**config.mk**
```make
export PLATFORM = ihp-sg13g2
export DESIGN_NAME = freq_meter
export DESIGN_NICKNAME = d
export VERILOG_FILES = /design/src/rtl/bist_pkg.sv /design/src/rtl/sync_edge_detect.sv /design/src/rtl/freq_meter.sv
export SDC_FILE = /design/constraint.sdc
export NUM_CORES = 1
export LEC_CHECK = 0
export ABC_AREA = 1
export BUFFER_PORTS_ARGS = -buffer_cell sg13g2_buf_2
export CAP_MARGIN = 0
export CORE_ASPECT_RATIO = 0.6
export CORE_MARGIN = 20
export CORE_UTILIZATION = 34
export CTS_CLUSTER_SIZE = 5
export DETAILED_ROUTE_END_ITERATION = 8
export PLACE_DENSITY_LB_ADDON = 0.1
export SLEW_MARGIN = 40
export SYNTH_ARGS = -nofsm -noshare
export SYNTH_HDL_FRONTEND = slang
export SYNTH_HIERARCHICAL = 1
export SYNTH_SLANG_ARGS = --single-unit
```
**constraint.sdc**
```tcl
create_clock -name clk -period 5.75 [get_ports clk]
set_clock_uncertainty 0.05 [all_clocks]
set_input_delay 0.575 -clock clk [delete_from_list [all_inputs] [get_ports clk]]
set_output_delay 0.575 -clock clk [all_outputs]
set_load 0.01 [all_outputs]
```
**src/rtl/bist_pkg.sv**
```systemverilog
// Shared definitions for the BIST measurement blocks.
//   - FSM state encoding used by freq_meter
//   - nominal system clock frequency
package bist_pkg;

  // Nominal system clock frequency in Hz.
  localparam int unsigned CLK_HZ = 100_000_000;

  // Measurement FSM state encoding.
  localparam int unsigned STATE_W = 2;
  localparam logic [STATE_W-1:0] IDLE = 2'd0;
  localparam logic [STATE_W-1:0] ARM  = 2'd1;
  localparam logic [STATE_W-1:0] GATE = 2'd2;
  localparam logic [STATE_W-1:0] DONE = 2'd3;

endpackage : bist_pkg

```
**src/rtl/sync_edge_detect.sv**
```systemverilog
// Brings an asynchronous level into the clk domain and flags its rising edges.
// Ports:
//   clk    - sampling clock
//   rst    - asynchronous, active-high reset
//   din    - asynchronous input level
//   rise_c - combinational one-cycle pulse on each synchronised rising edge
module sync_edge_detect (
  input  logic clk,
  input  logic rst,
  input  logic din,
  output logic rise_c
);

  logic meta;
  logic sync;
  logic hist;

  // Two-stage synchroniser followed by a one-cycle history register.
  always_ff @(posedge clk or posedge rst) begin
    if (rst) begin
      meta <= 1'b0;
      sync <= 1'b0;
      hist <= 1'b0;
    end else begin
      meta <= din;
      sync <= meta;
      hist <= sync;
    end
  end

  // High for exactly one cycle when the synchronised level goes 0 -> 1.
  assign rise_c = sync & ~hist;

endmodule : sync_edge_detect

```
**src/rtl/freq_meter.sv**
```systemverilog
// Gated frequency / period meter for a slow asynchronous square wave.
// After start it waits for an anchor rising edge, then counts rising edges
// over GATE_CYCLES clk cycles, captures the first full period and reports a
// pass/fail verdict against [EXP_MIN, EXP_MAX].
// Ports:
//   clk        - system clock
//   rst        - asynchronous, active-high reset
//   sig_in     - asynchronous signal under test
//   start      - one-cycle request, honoured only when idle
//   busy       - measurement in progress (ARM, GATE and DONE cycles)
//   done       - one-cycle pulse when results update
//   freq_count - rising edges seen in the gate window (saturating)
//   period     - clk cycles between the anchor and the next edge
//                (all-ones when no edge follows the anchor in the window)
//   pass       - edge count within range and no timeout
//   timeout    - no anchor edge arrived within TIMEOUT_CYCLES
module freq_meter
  import bist_pkg::*;
#(
  parameter int unsigned GATE_CYCLES    = 100_000_000,
  parameter int unsigned TIMEOUT_CYCLES = 200_000_000,
  parameter int unsigned CNT_W          = 27,
  parameter int unsigned PER_W          = 28,
  parameter int unsigned EXP_MIN        = 1,
  parameter int unsigned EXP_MAX        = 1
) (
  input  logic             clk,
  input  logic             rst,
  input  logic             sig_in,
  input  logic             start,
  output logic             busy,
  output logic             done,
  output logic [CNT_W-1:0] freq_count,
  output logic [PER_W-1:0] period,
  output logic             pass,
  output logic             timeout
);

  localparam int unsigned GATE_W = $clog2(GATE_CYCLES + 1);
  localparam int unsigned TMR_W  = $clog2(TIMEOUT_CYCLES + 1);

  localparam logic [GATE_W-1:0] GATE_LAST = GATE_W'(GATE_CYCLES - 1);
  localparam logic [TMR_W-1:0]  TMR_LAST  = TMR_W'(TIMEOUT_CYCLES - 1);
  localparam logic [CNT_W-1:0]  CNT_MAX   = '1;
  localparam logic [PER_W-1:0]  PER_MAX   = '1;

  logic [STATE_W-1:0] state;
  logic [STATE_W-1:0] state_next;

  logic rise_c;

  logic [TMR_W-1:0]  timer,    timer_nxt;
  logic [GATE_W-1:0] gate_cnt, gate_nxt;
  logic [CNT_W-1:0]  edge_cnt, edge_nxt;
  logic [PER_W-1:0]  per_cnt,  per_nxt;
  logic [PER_W-1:0]  per_cap,  cap_nxt;
  logic              per_lock, lock_nxt;

  logic             busy_nxt;
  logic             done_nxt;
  logic [CNT_W-1:0] freq_nxt;
  logic [PER_W-1:0] period_nxt;
  logic             pass_nxt;
  logic             timeout_nxt;

  sync_edge_detect u_sync (
    .clk    (clk),
    .rst    (rst),
    .din    (sig_in),
    .rise_c (rise_c)
  );

  // State register.
  always_ff @(posedge clk or posedge rst) begin
    if (rst) begin
      state <= IDLE;
    end else begin
      state <= state_next;
    end
  end

  // Next-state logic. An edge in ARM wins over a simultaneous timer expiry.
  always_comb begin
    state_next = state;
    case (state)
      IDLE: begin
        if (start) begin
          state_next = ARM;
        end
      end
      ARM: begin
        if (rise_c) begin
          state_next = GATE;
        end else if (timer == TMR_LAST) begin
          state_next = DONE;
        end
      end
      GATE: begin
        if (gate_cnt == GATE_LAST) begin
          state_next = DONE;
        end
      end
      DONE: begin
        state_next = IDLE;
      end
    endcase
  end

  // Counter and result next values; results are loaded on entry to DONE so
  // they are already valid during the done pulse.
  always_comb begin
    timer_nxt   = timer;
    gate_nxt    = gate_cnt;
    edge_nxt    = edge_cnt;
    per_nxt     = per_cnt;
    cap_nxt     = per_cap;
    lock_nxt    = per_lock;
    freq_nxt    = freq_count;
    period_nxt  = period;
    pass_nxt    = pass;
    timeout_nxt = timeout;

    case (state)
      IDLE: begin
        if (start) begin
          timer_nxt   = '0;
          gate_nxt    = '0;
          edge_nxt    = '0;
          per_nxt     = '0;
          cap_nxt     = '0;
          lock_nxt    = 1'b0;
          timeout_nxt = 1'b0;
        end
      end

      ARM: begin
        timer_nxt = timer + TMR_W'(1);
        if (rise_c) begin
          // Anchor edge: not counted; period defaults to "longer than window".
          gate_nxt = '0;
          edge_nxt = '0;
          per_nxt  = '0;
          cap_nxt  = PER_MAX;
          lock_nxt = 1'b0;
        end else if (timer == TMR_LAST) begin
          timeout_nxt = 1'b1;
          freq_nxt    = '0;
          period_nxt  = '0;
          pass_nxt    = 1'b0;
        end
      end

      GATE: begin
        gate_nxt = gate_cnt + GATE_W'(1);

        if (rise_c && (edge_cnt != CNT_MAX)) begin
          edge_nxt = edge_cnt + CNT_W'(1);
        end

        // The first edge after the anchor closes the period measurement.
        if (!per_lock) begin
          if (rise_c) begin
            cap_nxt  = (per_cnt == PER_MAX) ? PER_MAX : per_cnt + PER_W'(1);
            lock_nxt = 1'b1;
          end else if (per_cnt != PER_MAX) begin
            per_nxt = per_cnt + PER_W'(1);
          end
        end

        if (gate_cnt == GATE_LAST) begin
          freq_nxt   = edge_nxt;
          period_nxt = cap_nxt;
          pass_nxt   = (32'(edge_nxt) >= EXP_MIN) && (32'(edge_nxt) <= EXP_MAX);
        end
      end

      DONE: begin
      end
    endcase

    busy_nxt = (state_next != IDLE);
    done_nxt = (state_next == DONE);
  end

  // Counter registers.
  always_ff @(posedge clk or posedge rst) begin
    if (rst) begin
      timer    <= '0;
      gate_cnt <= '0;
      edge_cnt <= '0;
      per_cnt  <= '0;
      per_cap  <= '0;
      per_lock <= 1'b0;
    end else begin
      timer    <= timer_nxt;
      gate_cnt <= gate_nxt;
      edge_cnt <= edge_nxt;
      per_cnt  <= per_nxt;
      per_cap  <= cap_nxt;
      per_lock <= lock_nxt;
    end
  end

  // Output registers.
  always_ff @(posedge clk or posedge rst) begin
    if (rst) begin
      busy       <= 1'b0;
      done       <= 1'b0;
      freq_count <= '0;
      period     <= '0;
      pass       <= 1'b0;
      timeout    <= 1'b0;
    end else begin
      busy       <= busy_nxt;
      done       <= done_nxt;
      freq_count <= freq_nxt;
      period     <= period_nxt;
      pass       <= pass_nxt;
      timeout    <= timeout_nxt;
    end
  end

endmodule : freq_meter

```
# Word-level counts from Yosys, hierarchy flattened
# Index checks and enable logic that the tools add are counted.
classes:
  addsub: 4
  magnitude_cmp: 2
  eq_ne: 17
  mux: 43
  bitwise: 2
  n_reduce_logical: 12
op_table:
  columns: ["operator", "n"]
  rows:
  - ["2-to-1 mux 28 bit", 12]
  - ["2-to-1 mux 27 bit", 7]
  - ["case mux 28 bit (3 select lines)", 2]
  - ["case mux 27 bit (3 select lines)", 2]
  - ["case mux 28 bit (2 select lines)", 2]
  - ["adder 28 x 1 -> 28 bit (second input constant)", 2]
  - ["== test 28 bit (second input constant)", 2]
  - ["adder 27 x 1 -> 27 bit (second input constant)", 2]
  - ["case mux 27 bit (2 select lines)", 1]
  - ["inequality test 28 bit (second input constant)", 1]
  - ["== test 27 bit (second input constant)", 1]
  - [">= comparator 27 x 1 -> 1 bit (second input constant)", 1]
  - ["<= comparator 27 x 1 -> 1 bit (second input constant)", 1]
  - ["inequality test 27 bit (second input constant)", 1]
  - ["inequality test 2 bit (second input constant)", 8]
  - ["2-to-1 mux 1 bit", 9]
  - ["2-to-1 mux 2 bit", 4]
  - ["case mux 2 bit (4 select lines)", 1]
  - ["AND reduction 4 bit", 2]
  - ["== test 2 bit (second input constant)", 3]
  - ["AND reduction 6 bit", 1]
  - ["nonzero test 2 bit", 3]
  - ["case mux 1 bit (2 select lines)", 2]
  - ["case mux 1 bit (3 select lines)", 1]
  - ["other kinds (8)", 9]
totals:
  reg_bits: 203
  in_bits: 4
  out_inout_bits: 59
  elab_cells: 96

# Longest topological paths before layout
# Gate-level depths: netlist of run 1.
logic_depth:
  word_depth: 9
  depth_mapped: 23
  mapped_depth_nobuf: 23

# By module
# Netlist of run 1, hierarchy kept.
by_module_without_submodules:
  columns: ["mod", "instances", "cells_per_inst", "area_each_um2", "seq_area_each_um2"]
  rows:
  - ["freq_meter", 1, 1224, 18392.5, 9797.8]
  - ["sync_edge_detect", 1, 6, 170.6, 147.0]

# Least setup slack after synthesis of run 1
# Ideal clock, no wire load.
synth_path:
  kind: "reg-to-reg"
  startpoint: "register per_cnt[0]"
  endpoint: "register per_cnt[0]"
  setup_ns: 0.119
  t_arrival_ns: 2.380
  required_time_ns: 5.581
  slack_ns: 3.201
  path_stages_with_launch: 19
  path_buffers: 3
  period_less_slack_ns: 2.549
  cell_sequence: "dfrbpq_1 -> nand2_2 -> nor3_2 -> nand4_1 -> nor3_2 -> nand4_1 -> buf_2 -> nor3_2 -> nand4_1 -> nor3_2 -> nand4_1 -> nor3_2 -> nand4_1 -> nand2_1 -> nand2_2 -> buf_4 -> buf_8 -> nand3_1 -> nand2_1"
synth_between:
  elab_chain_len: 5
  word_cells_on_any_way: 8
  classes_between: "add/sub: 1; eq/ne: 2; mux: 4; reduce/logical: 1"
synth_rtl:
  columns: ["item", "line", "text"]
  rows:
  - ["start: declaration", "freq_meter.sv:55", "logic [PER_W-1:0] per_cnt, per_nxt;"]
  - ["start signal: assignment", "freq_meter.sv:198", "per_cnt <= per_nxt;"]
  - ["adder 28 x 1 -> 28 bit", "freq_meter.sv:166", "per_nxt = per_cnt + PER_W'(1);"]
  - ["2-to-1 mux 28 bit", "freq_meter.sv:165", "end else if (per_cnt != PER_MAX) begin"]
  - ["2-to-1 mux 28 bit", "freq_meter.sv:162", "if (rise_c) begin"]
  - ["2-to-1 mux 28 bit", "freq_meter.sv:161", "if (!per_lock) begin"]
  - ["case mux 28 bit (3 select lines)", "freq_meter.sv:123", "case (state)"]
# Parallel ways exist; a longest one is shown, timed or not. The select of a mux whose other input is x is not followed.
# A chain may end at the register's enable or synchronous reset.

# Worst setup path in the final report of run 1
layout_path:
  startpoint: "register per_cnt[0]"
  endpoint: "register per_cnt[1]"
# Same word-level chain as after synthesis.

==> results.toml, run 1 <==
[critical_path]
crit_type = "reg2reg"
path_max_fanout = 8
cp.required_ns = 5.85
start_kind = "flop"
cp-end-kind = "flop"
worst_ep_arrival_time_ns = 3.91

[outcome]
run_status = "complete, no violations"

[drt]
drt_pass1_iterations = 4
wirelength_um = 36400
via_per_inst = 5.96
wl_per_cell_um = 26.1
vias = 8320
drc = 0
ant_nets = 0
drt_iter0_markers = 249

[timing]
fin_setup_tns_ns = 0
worst_slack_ns = 1.94
finalCriticalPeriod_ns = 3.81
worst_slew_pin_slew_ns = 0.532
post-route-period-util = 0.662
drv_fanout = 0
setup_violations = 0
hold_viol = 0
rsz0062_at_grt = "false"
relSlewSlack = 0.788
maxSlewViolCount = 0
fmax_mhz = 263

[clocking]
clock_latency_ns = 0.27
clkSlewWorstSetupHoldPaths_ns = 0.02
clock-sinks = 203
cts_hold_buf = 0
clockBufferDepth = 3
numCtsBuffers = 50
cts_tree = "done"
ctsRootBufferMaster = "buf_16"
htree_levels = 3
post_cts_resized = 0
postCtsSetupBuffers = 0

[logic_synthesis]
netlist_area_um2 = 18600
synth_compound_gate_area_share = 0.112
seq_area_frac_synth = 0.536
synthSimpleGateAreaFrac = 0.260
synth.avg_cell_area_um2 = 15.1
synth_comb_area_leader = "simple AND/OR/NAND/NOR gates"
synthCells = 1230
syn-num-nets = 1234
synth_xor_area_frac = 0.0227
yosysWarnings = 4
synth_ff_type = "dfrbpq_1"
synth_mux_area_frac = 0
synth_seq_cells = 203
yosysUniqueCellTypes = 30

[layout]
drive_gt1_frac = 0.108
final_core_util = 0.410
fill_cells = 3309
num_antenna_cells = 0
syn_to_final_growth_pct = 18.2
nNetsFinal = 1393
final_cells = 1395

[grt]
grt_pass1_vias = 9200
antenna_found_initial = 0
grt_max_degree = 9
grt_usage = 0.0640
grt_pass1_wl_um = 57700
gr-total-overflow = 0

[floorplan]
die_h_um = 221
dieArea_um2 = 75500
die_w_um = 342
fp-row-count = 47
boundaryPins = 63
num_tap_cells = 0
coreArea_um2 = 53600
initial_utilization = 0.347

[flow_run]
drv_cap = 0

[place]
io_buffers = 62
post-dp-hpwl_um = 27500
dp.cells = 1337
gp_congestion = 0.483
pre_cts_slack_ns = 1.99

[hold_path]
hp-class = "reg2reg"

[power_and_ir_drop]
ir_drop_uv = 4960
leakage_nw = 2100
cellPowerDensity_nw_per_um2 = 214
==> stage by stage <==
| step | power (W) | cell area (um2) | hold WS, ns |
|---|---|---|---|
| 3_5_place_dp | 0.00272 | 19300 | 0.134 |
| 2_1_floorplan | 0.00256 | 18600 | 0.134 |
| 6_report | 0.00469 | 21900 | 0.139 |
| 3_3_place_gp | 0.00272 | 19300 | 0.135 |
| 4_1_cts | 0.00472 | 21900 | 0.140 |
| 5_1_grt | 0.00486 | 21900 | 0.151 |
==> Yosys cell counts (2+ instances only) <==
cell type	n	area, um2
nor3_2	5	81.6
nand4_1	26	283
o21ai_1	139	1260
xnor2_1	26	377
nand2b_1	18	163
a21oi_1	87	789
nand3_1	103	934
nor2_1	147	1070
nand3b_1	5	63.5
nor2b_1	3	27.2
and3_1	2	25.4
buf_1	50	363
nor3_1	29	263
dfrbpq_1	203	9940
xor2_1	3	43.5
nand2_1	193	1400
nor4_1	11	120
inv_1	137	746
buf_4	4	58.1
and2_1	4	36.3
buf_8	5	118
nand2b_2	20	290
nand2_2	3	32.7
==> placed cells by master, fill, tap and decap left out <==
cell      instances
dfrbpq_1        203
nand2_1         193
nor2_1          147
o21ai_1         139
inv_1           137
buf_1           105
nand3_1         103
a21oi_1          87
buf_2            62
buf_16           57
nor3_1           29
nand4_1          26
xnor2_1          26
nand2b_2         20
nand2b_1         18
nor4_1           11
nand3b_1          5
nor3_2            5
and2_1            4
nor2b_1           3
nand2_2           3
xor2_1            3
and3_1            2
inv_2             2
and4_1            1
or2_1             1
a21o_1            1
a22oi_1           1
nor2_2            1
==> layout make-up <==
type / count / area (um2) / share of cell area
Clock buffer: 57 / 2590 / 0.118
Timing Repair Buffer: 167 / 1320 / 0.0604
Inverter: 138 / 753 / 0.0343
Clock inverter: 1 / 7.26 / 0.000331
Multi-Input combinational cell: 829 / 7320 / 0.334
Sequential cell: 203 / 9940 / 0.453
==> path summary, 6_finish.rpt <==
kind                       cells after the start         from     endpoint  slack (ns)
min in group asynchronous                      2          rst  u_sync/sync        0.51
max                                           18   per_cnt[0]   per_cnt[1]        1.94
max reg2reg                                   18   per_cnt[0]   per_cnt[1]        1.94
min reg2reg                                    0  u_sync/meta  u_sync/sync        0.14
min                                            0  u_sync/meta  u_sync/sync        0.14
max in group asynchronous                      8          rst    period[1]        3.73
==> power by group <==
part           internal [W]  switching (W)  total (W)
clock               0.00144       0.000556    0.00199
sequential          0.00211      0.0000495    0.00216
combinational      0.000147       0.000386   0.000533
==> critical path, cell delays in order (launching register included) <==
cell and delay (ns):
dfrbpq_1 0.23, nand2_2 0.10, nor3_2 0.16, nand4_1 0.23, nor3_2 0.20, nand4_1 0.30, nor3_2 0.23, nand4_1 0.24
nor3_2 0.20, nand4_1 0.30, nor3_2 0.18, nand4_1 0.44, nand2_1 0.12, nand2_2 0.10, buf_1 0.15, buf_1 0.15
buf_1 0.17, nand3_1 0.07, nand2_1 0.06
==> registers in the layout, indices dropped and copies added (netlist names), 2 cells and up <==
register    count
state           2
freq_count     27
per_cap        28
gate_cnt       27
edge_cnt       27
period         28
per_cnt        28
timer          28
==> per-layer routing <==
metal / vias up / track usage / wire, um
Metal2: 3759 / 0.114 / 15000
Metal1: 4529 / - / -
Metal4: 0 / 0 / 82
Metal5: - / 0 / 0
Metal3: 32 / 0.139 / 21300
==> cell families (layout without fill, tap and decap cells) <==
kind of cell,count (synthesis),after routing
xor gates and xnor gates,29,29
and+or+nand+nor,572,572
buffers and inverters,198,363
DFF,203,203
AOI/OAI and AO/OA,228,228
(Power assumes the default switching activity.)
==> run 2, diff against run 1 <==
- ABC_AREA: 1 -> 0
- clock period: 5.75 -> 3.8 ns (I/O delays scaled with it)
==> run 2 against run 1 <==
Net effect:
- combinational power rose by 74%
- final cell count is 2.6% lower
- total power up 54%
- worst hold slack improved by 0.0024 ns
- synthesized area increased by 6.2%
- final area increased by 2.8%
- critical endpoint is now per_cnt[5]
==> results.toml, run 2 <==
[logic_synthesis]
synthMostInstantiatedCell = "o21ai_1"
synth_seq_cells = 203
synth_top_area_cell = "dfrbpq_1"
yosysWarnings = 4
yosysUniqueCellTypes = 33
seq_area_frac_synth = 0.505
syn-num-nets = 1256
synthCells = 1252
netlist_area_um2 = 19700
synth_area_leaders = "dfrbpq_1 50%, o21ai_1 11%, nand2_1 6.4%, a21oi_1 3.3%, buf_1 3.2%"
synthTopCellsByCount = "241 x o21ai_1, 203 x dfrbpq_1, 173 x nand2_1"
synth.avg_cell_area_um2 = 15.7
synth_ff_type = "dfrbpq_1"
synth_top_area_frac = 0.505

[floorplan]
dieArea_um2 = 79500
boundaryPins = 63
initial_utilization = 0.350
fp-row-count = 48
num_tap_cells = 0
coreArea_um2 = 56300
die_w_um = 351
die_h_um = 226

[critical_path]
cpLargestDelayFamily = "simple AND/OR/NAND/NOR gates"
cp-startpoint = "per_cnt[4]"
r2r-start = "per_cnt[4]"
path_buf_inv = 1
r2r_end = "per_cnt[5]"
cp.required_ns = 3.90
cp.depth = 8
path_max_fanout = 8
cp-end-kind = "flop"
slowest_delay_ns = 0.45
cp_common_cell = "a21o_1"
regToRegSetupSlack_ns = 1.27
worst_ep_arrival_time_ns = 2.63
crit_type = "reg2reg"
crit_chain = "nand3_1 -> or3_1 -> nor4_2 -> nor3_1 -> o21ai_1 -> buf_1 -> a21o_1 -> a21o_1"
endpoint = "per_cnt[5]"
slowest_stage = "o21ai_1"
start_kind = "flop"
ff2ff_path_depth = 8

[outcome]
run_status = "complete, no violations"

[place]
gp_congestion = 0.453
post-dp-hpwl_um = 30700
pre_cts_slack_ns = 1.28
dp.cells = 1301
io_buffers = 62

[power_and_ir_drop]
p_seq_frac = 0.454
power_frac_comb = 0.128
clock_power_share = 0.418
switchingPower_w = 0.00159
ir_drop_uv = 18900
intPower_w = 0.00563
leakage_nw = 2240
p_total_w = 0.00722
switching_share = 0.220
cellPowerDensity_nw_per_um2 = 320

[layout]
layout_common_cells = "241 x o21ai_1, 203 x dfrbpq_1, 173 x nand2_1, 113 x buf_1, 77 x nor2_1"
syn_to_final_growth_pct = 14.4
num_antenna_cells = 0
final_cells = 1359
nNetsFinal = 1357
drive_gt1_frac = 0.100
layout_commonest_cell = "o21ai_1"

[clocking]
cts_tree = "done"
clockBufferDepth = 3
clock_latency_ns = 0.27
clock-sinks = 203
clkSlewWorstSetupHoldPaths_ns = 0.02
numCtsBuffers = 50
cts_hold_buf = 0
postCtsSetupBuffers = 0
htree_levels = 3
post_cts_resized = 0
ctsRootBufferMaster = "buf_16"

[drt]
wl_per_cell_um = 30.1
ant_nets = 0
drt_pass1_iterations = 4
drc = 0
vias = 8906
wirelength_um = 40800
drt_iter0_markers = 373
via_per_inst = 6.55

[timing]
setup_violations = 0
worst_slew_pin_slew_ns = 0.637
finalCriticalPeriod_ns = 2.53
maxSlewViolCount = 0
fin_setup_tns_ns = 0
relSlewSlack = 0.746
post-route-period-util = 0.665
drv_fanout = 0
hold_viol = 0
worst_slack_ns = 1.27
fmax_mhz = 396
rsz0062_at_grt = "false"

[hold_path]
hold_depth = 0
hp-class = "reg2reg"

[flow_run]
drv_cap = 0

[grt]
antenna_found_initial = 0
grt_usage = 0.0678
grt_pass1_vias = 9583
gr-total-overflow = 0
grt_max_degree = 9
grt_pass1_wl_um = 64000
run 2: cell types whose count changed in the layout (fill, tap and decap cells not counted), sizes merged, moves of 10 or more:
cell    delta
a21o      +32
a21oi     -15
a22oi     +15
inv       -93
nand2     -23
nand2b    -25
nand3     -59
nor2      -70
nor4      +18
o21ai    +102
xnor2     +10
xor2      +19
run 2: cell families after synthesis:
group	after synthesis	synth area share
multiplexers	3	0.00276
AO/OA/AOI/OAI	362	0.174
XOR/XNOR	58	0.0427
AND/OR/NAND/NOR	454	0.205
buffers and inverters	172	0.0708
flip-flops	203	0.505
run 2: layer usage:
metal / global-route usage / up-vias / wire length, um
Metal1: - / 4665 / -
Metal4: 0 / 4 / 192
Metal3: 0.134 / 54 / 22200
Metal5: 0 / - / 15
Metal2: 0.137 / 4183 / 18400
run 2: worst min path at each step:
stage	startpoint	end	slack (ns)
after global routing	sig_in	u_sync/meta	0.12
after floorplan	u_sync/meta	u_sync/sync	0.13
after global placement	u_sync/meta	u_sync/sync	0.14
after detailed placement	u_sync/meta	u_sync/sync	0.14
final	u_sync/meta	u_sync/sync	0.14
after CTS	sig_in	u_sync/meta	0.13
run 2: stage by stage:
step                      instance area (um2)  hold WS [ns]  utilization
after global placement                  20000         0.135        0.354
final                                   22500         0.142        0.400
after global routing                    22500         0.121        0.400
after CTS                               22500         0.130        0.400
after detailed placement                20000         0.143        0.354
after floorplan                         19700         0.134            -
run 2: final cells by class:
class / instances / area, um2
sequential: 203 / 9940
clock buffer: 57 / 2590
multi-input combinational: 877 / 8370
inverter: 45 / 247
timing repair buffer: 176 / 1390
clock inverter: 1 / 7.26
fill: 3490 / 33800
run 2: power groups by stage:
stage | logic [W] | registers (W) | clock network (W)
2_1_floorplan | 0.000700 | 0.00327 | 0
3_3_place_gp | 0.000933 | 0.00330 | 0
3_5_place_dp | 0.000932 | 0.00330 | 0
4_1_cts | 0.000936 | 0.00328 | 0.00305
5_1_grt | 0.00106 | 0.00329 | 0.00315
6_report | 0.000926 | 0.00328 | 0.00302
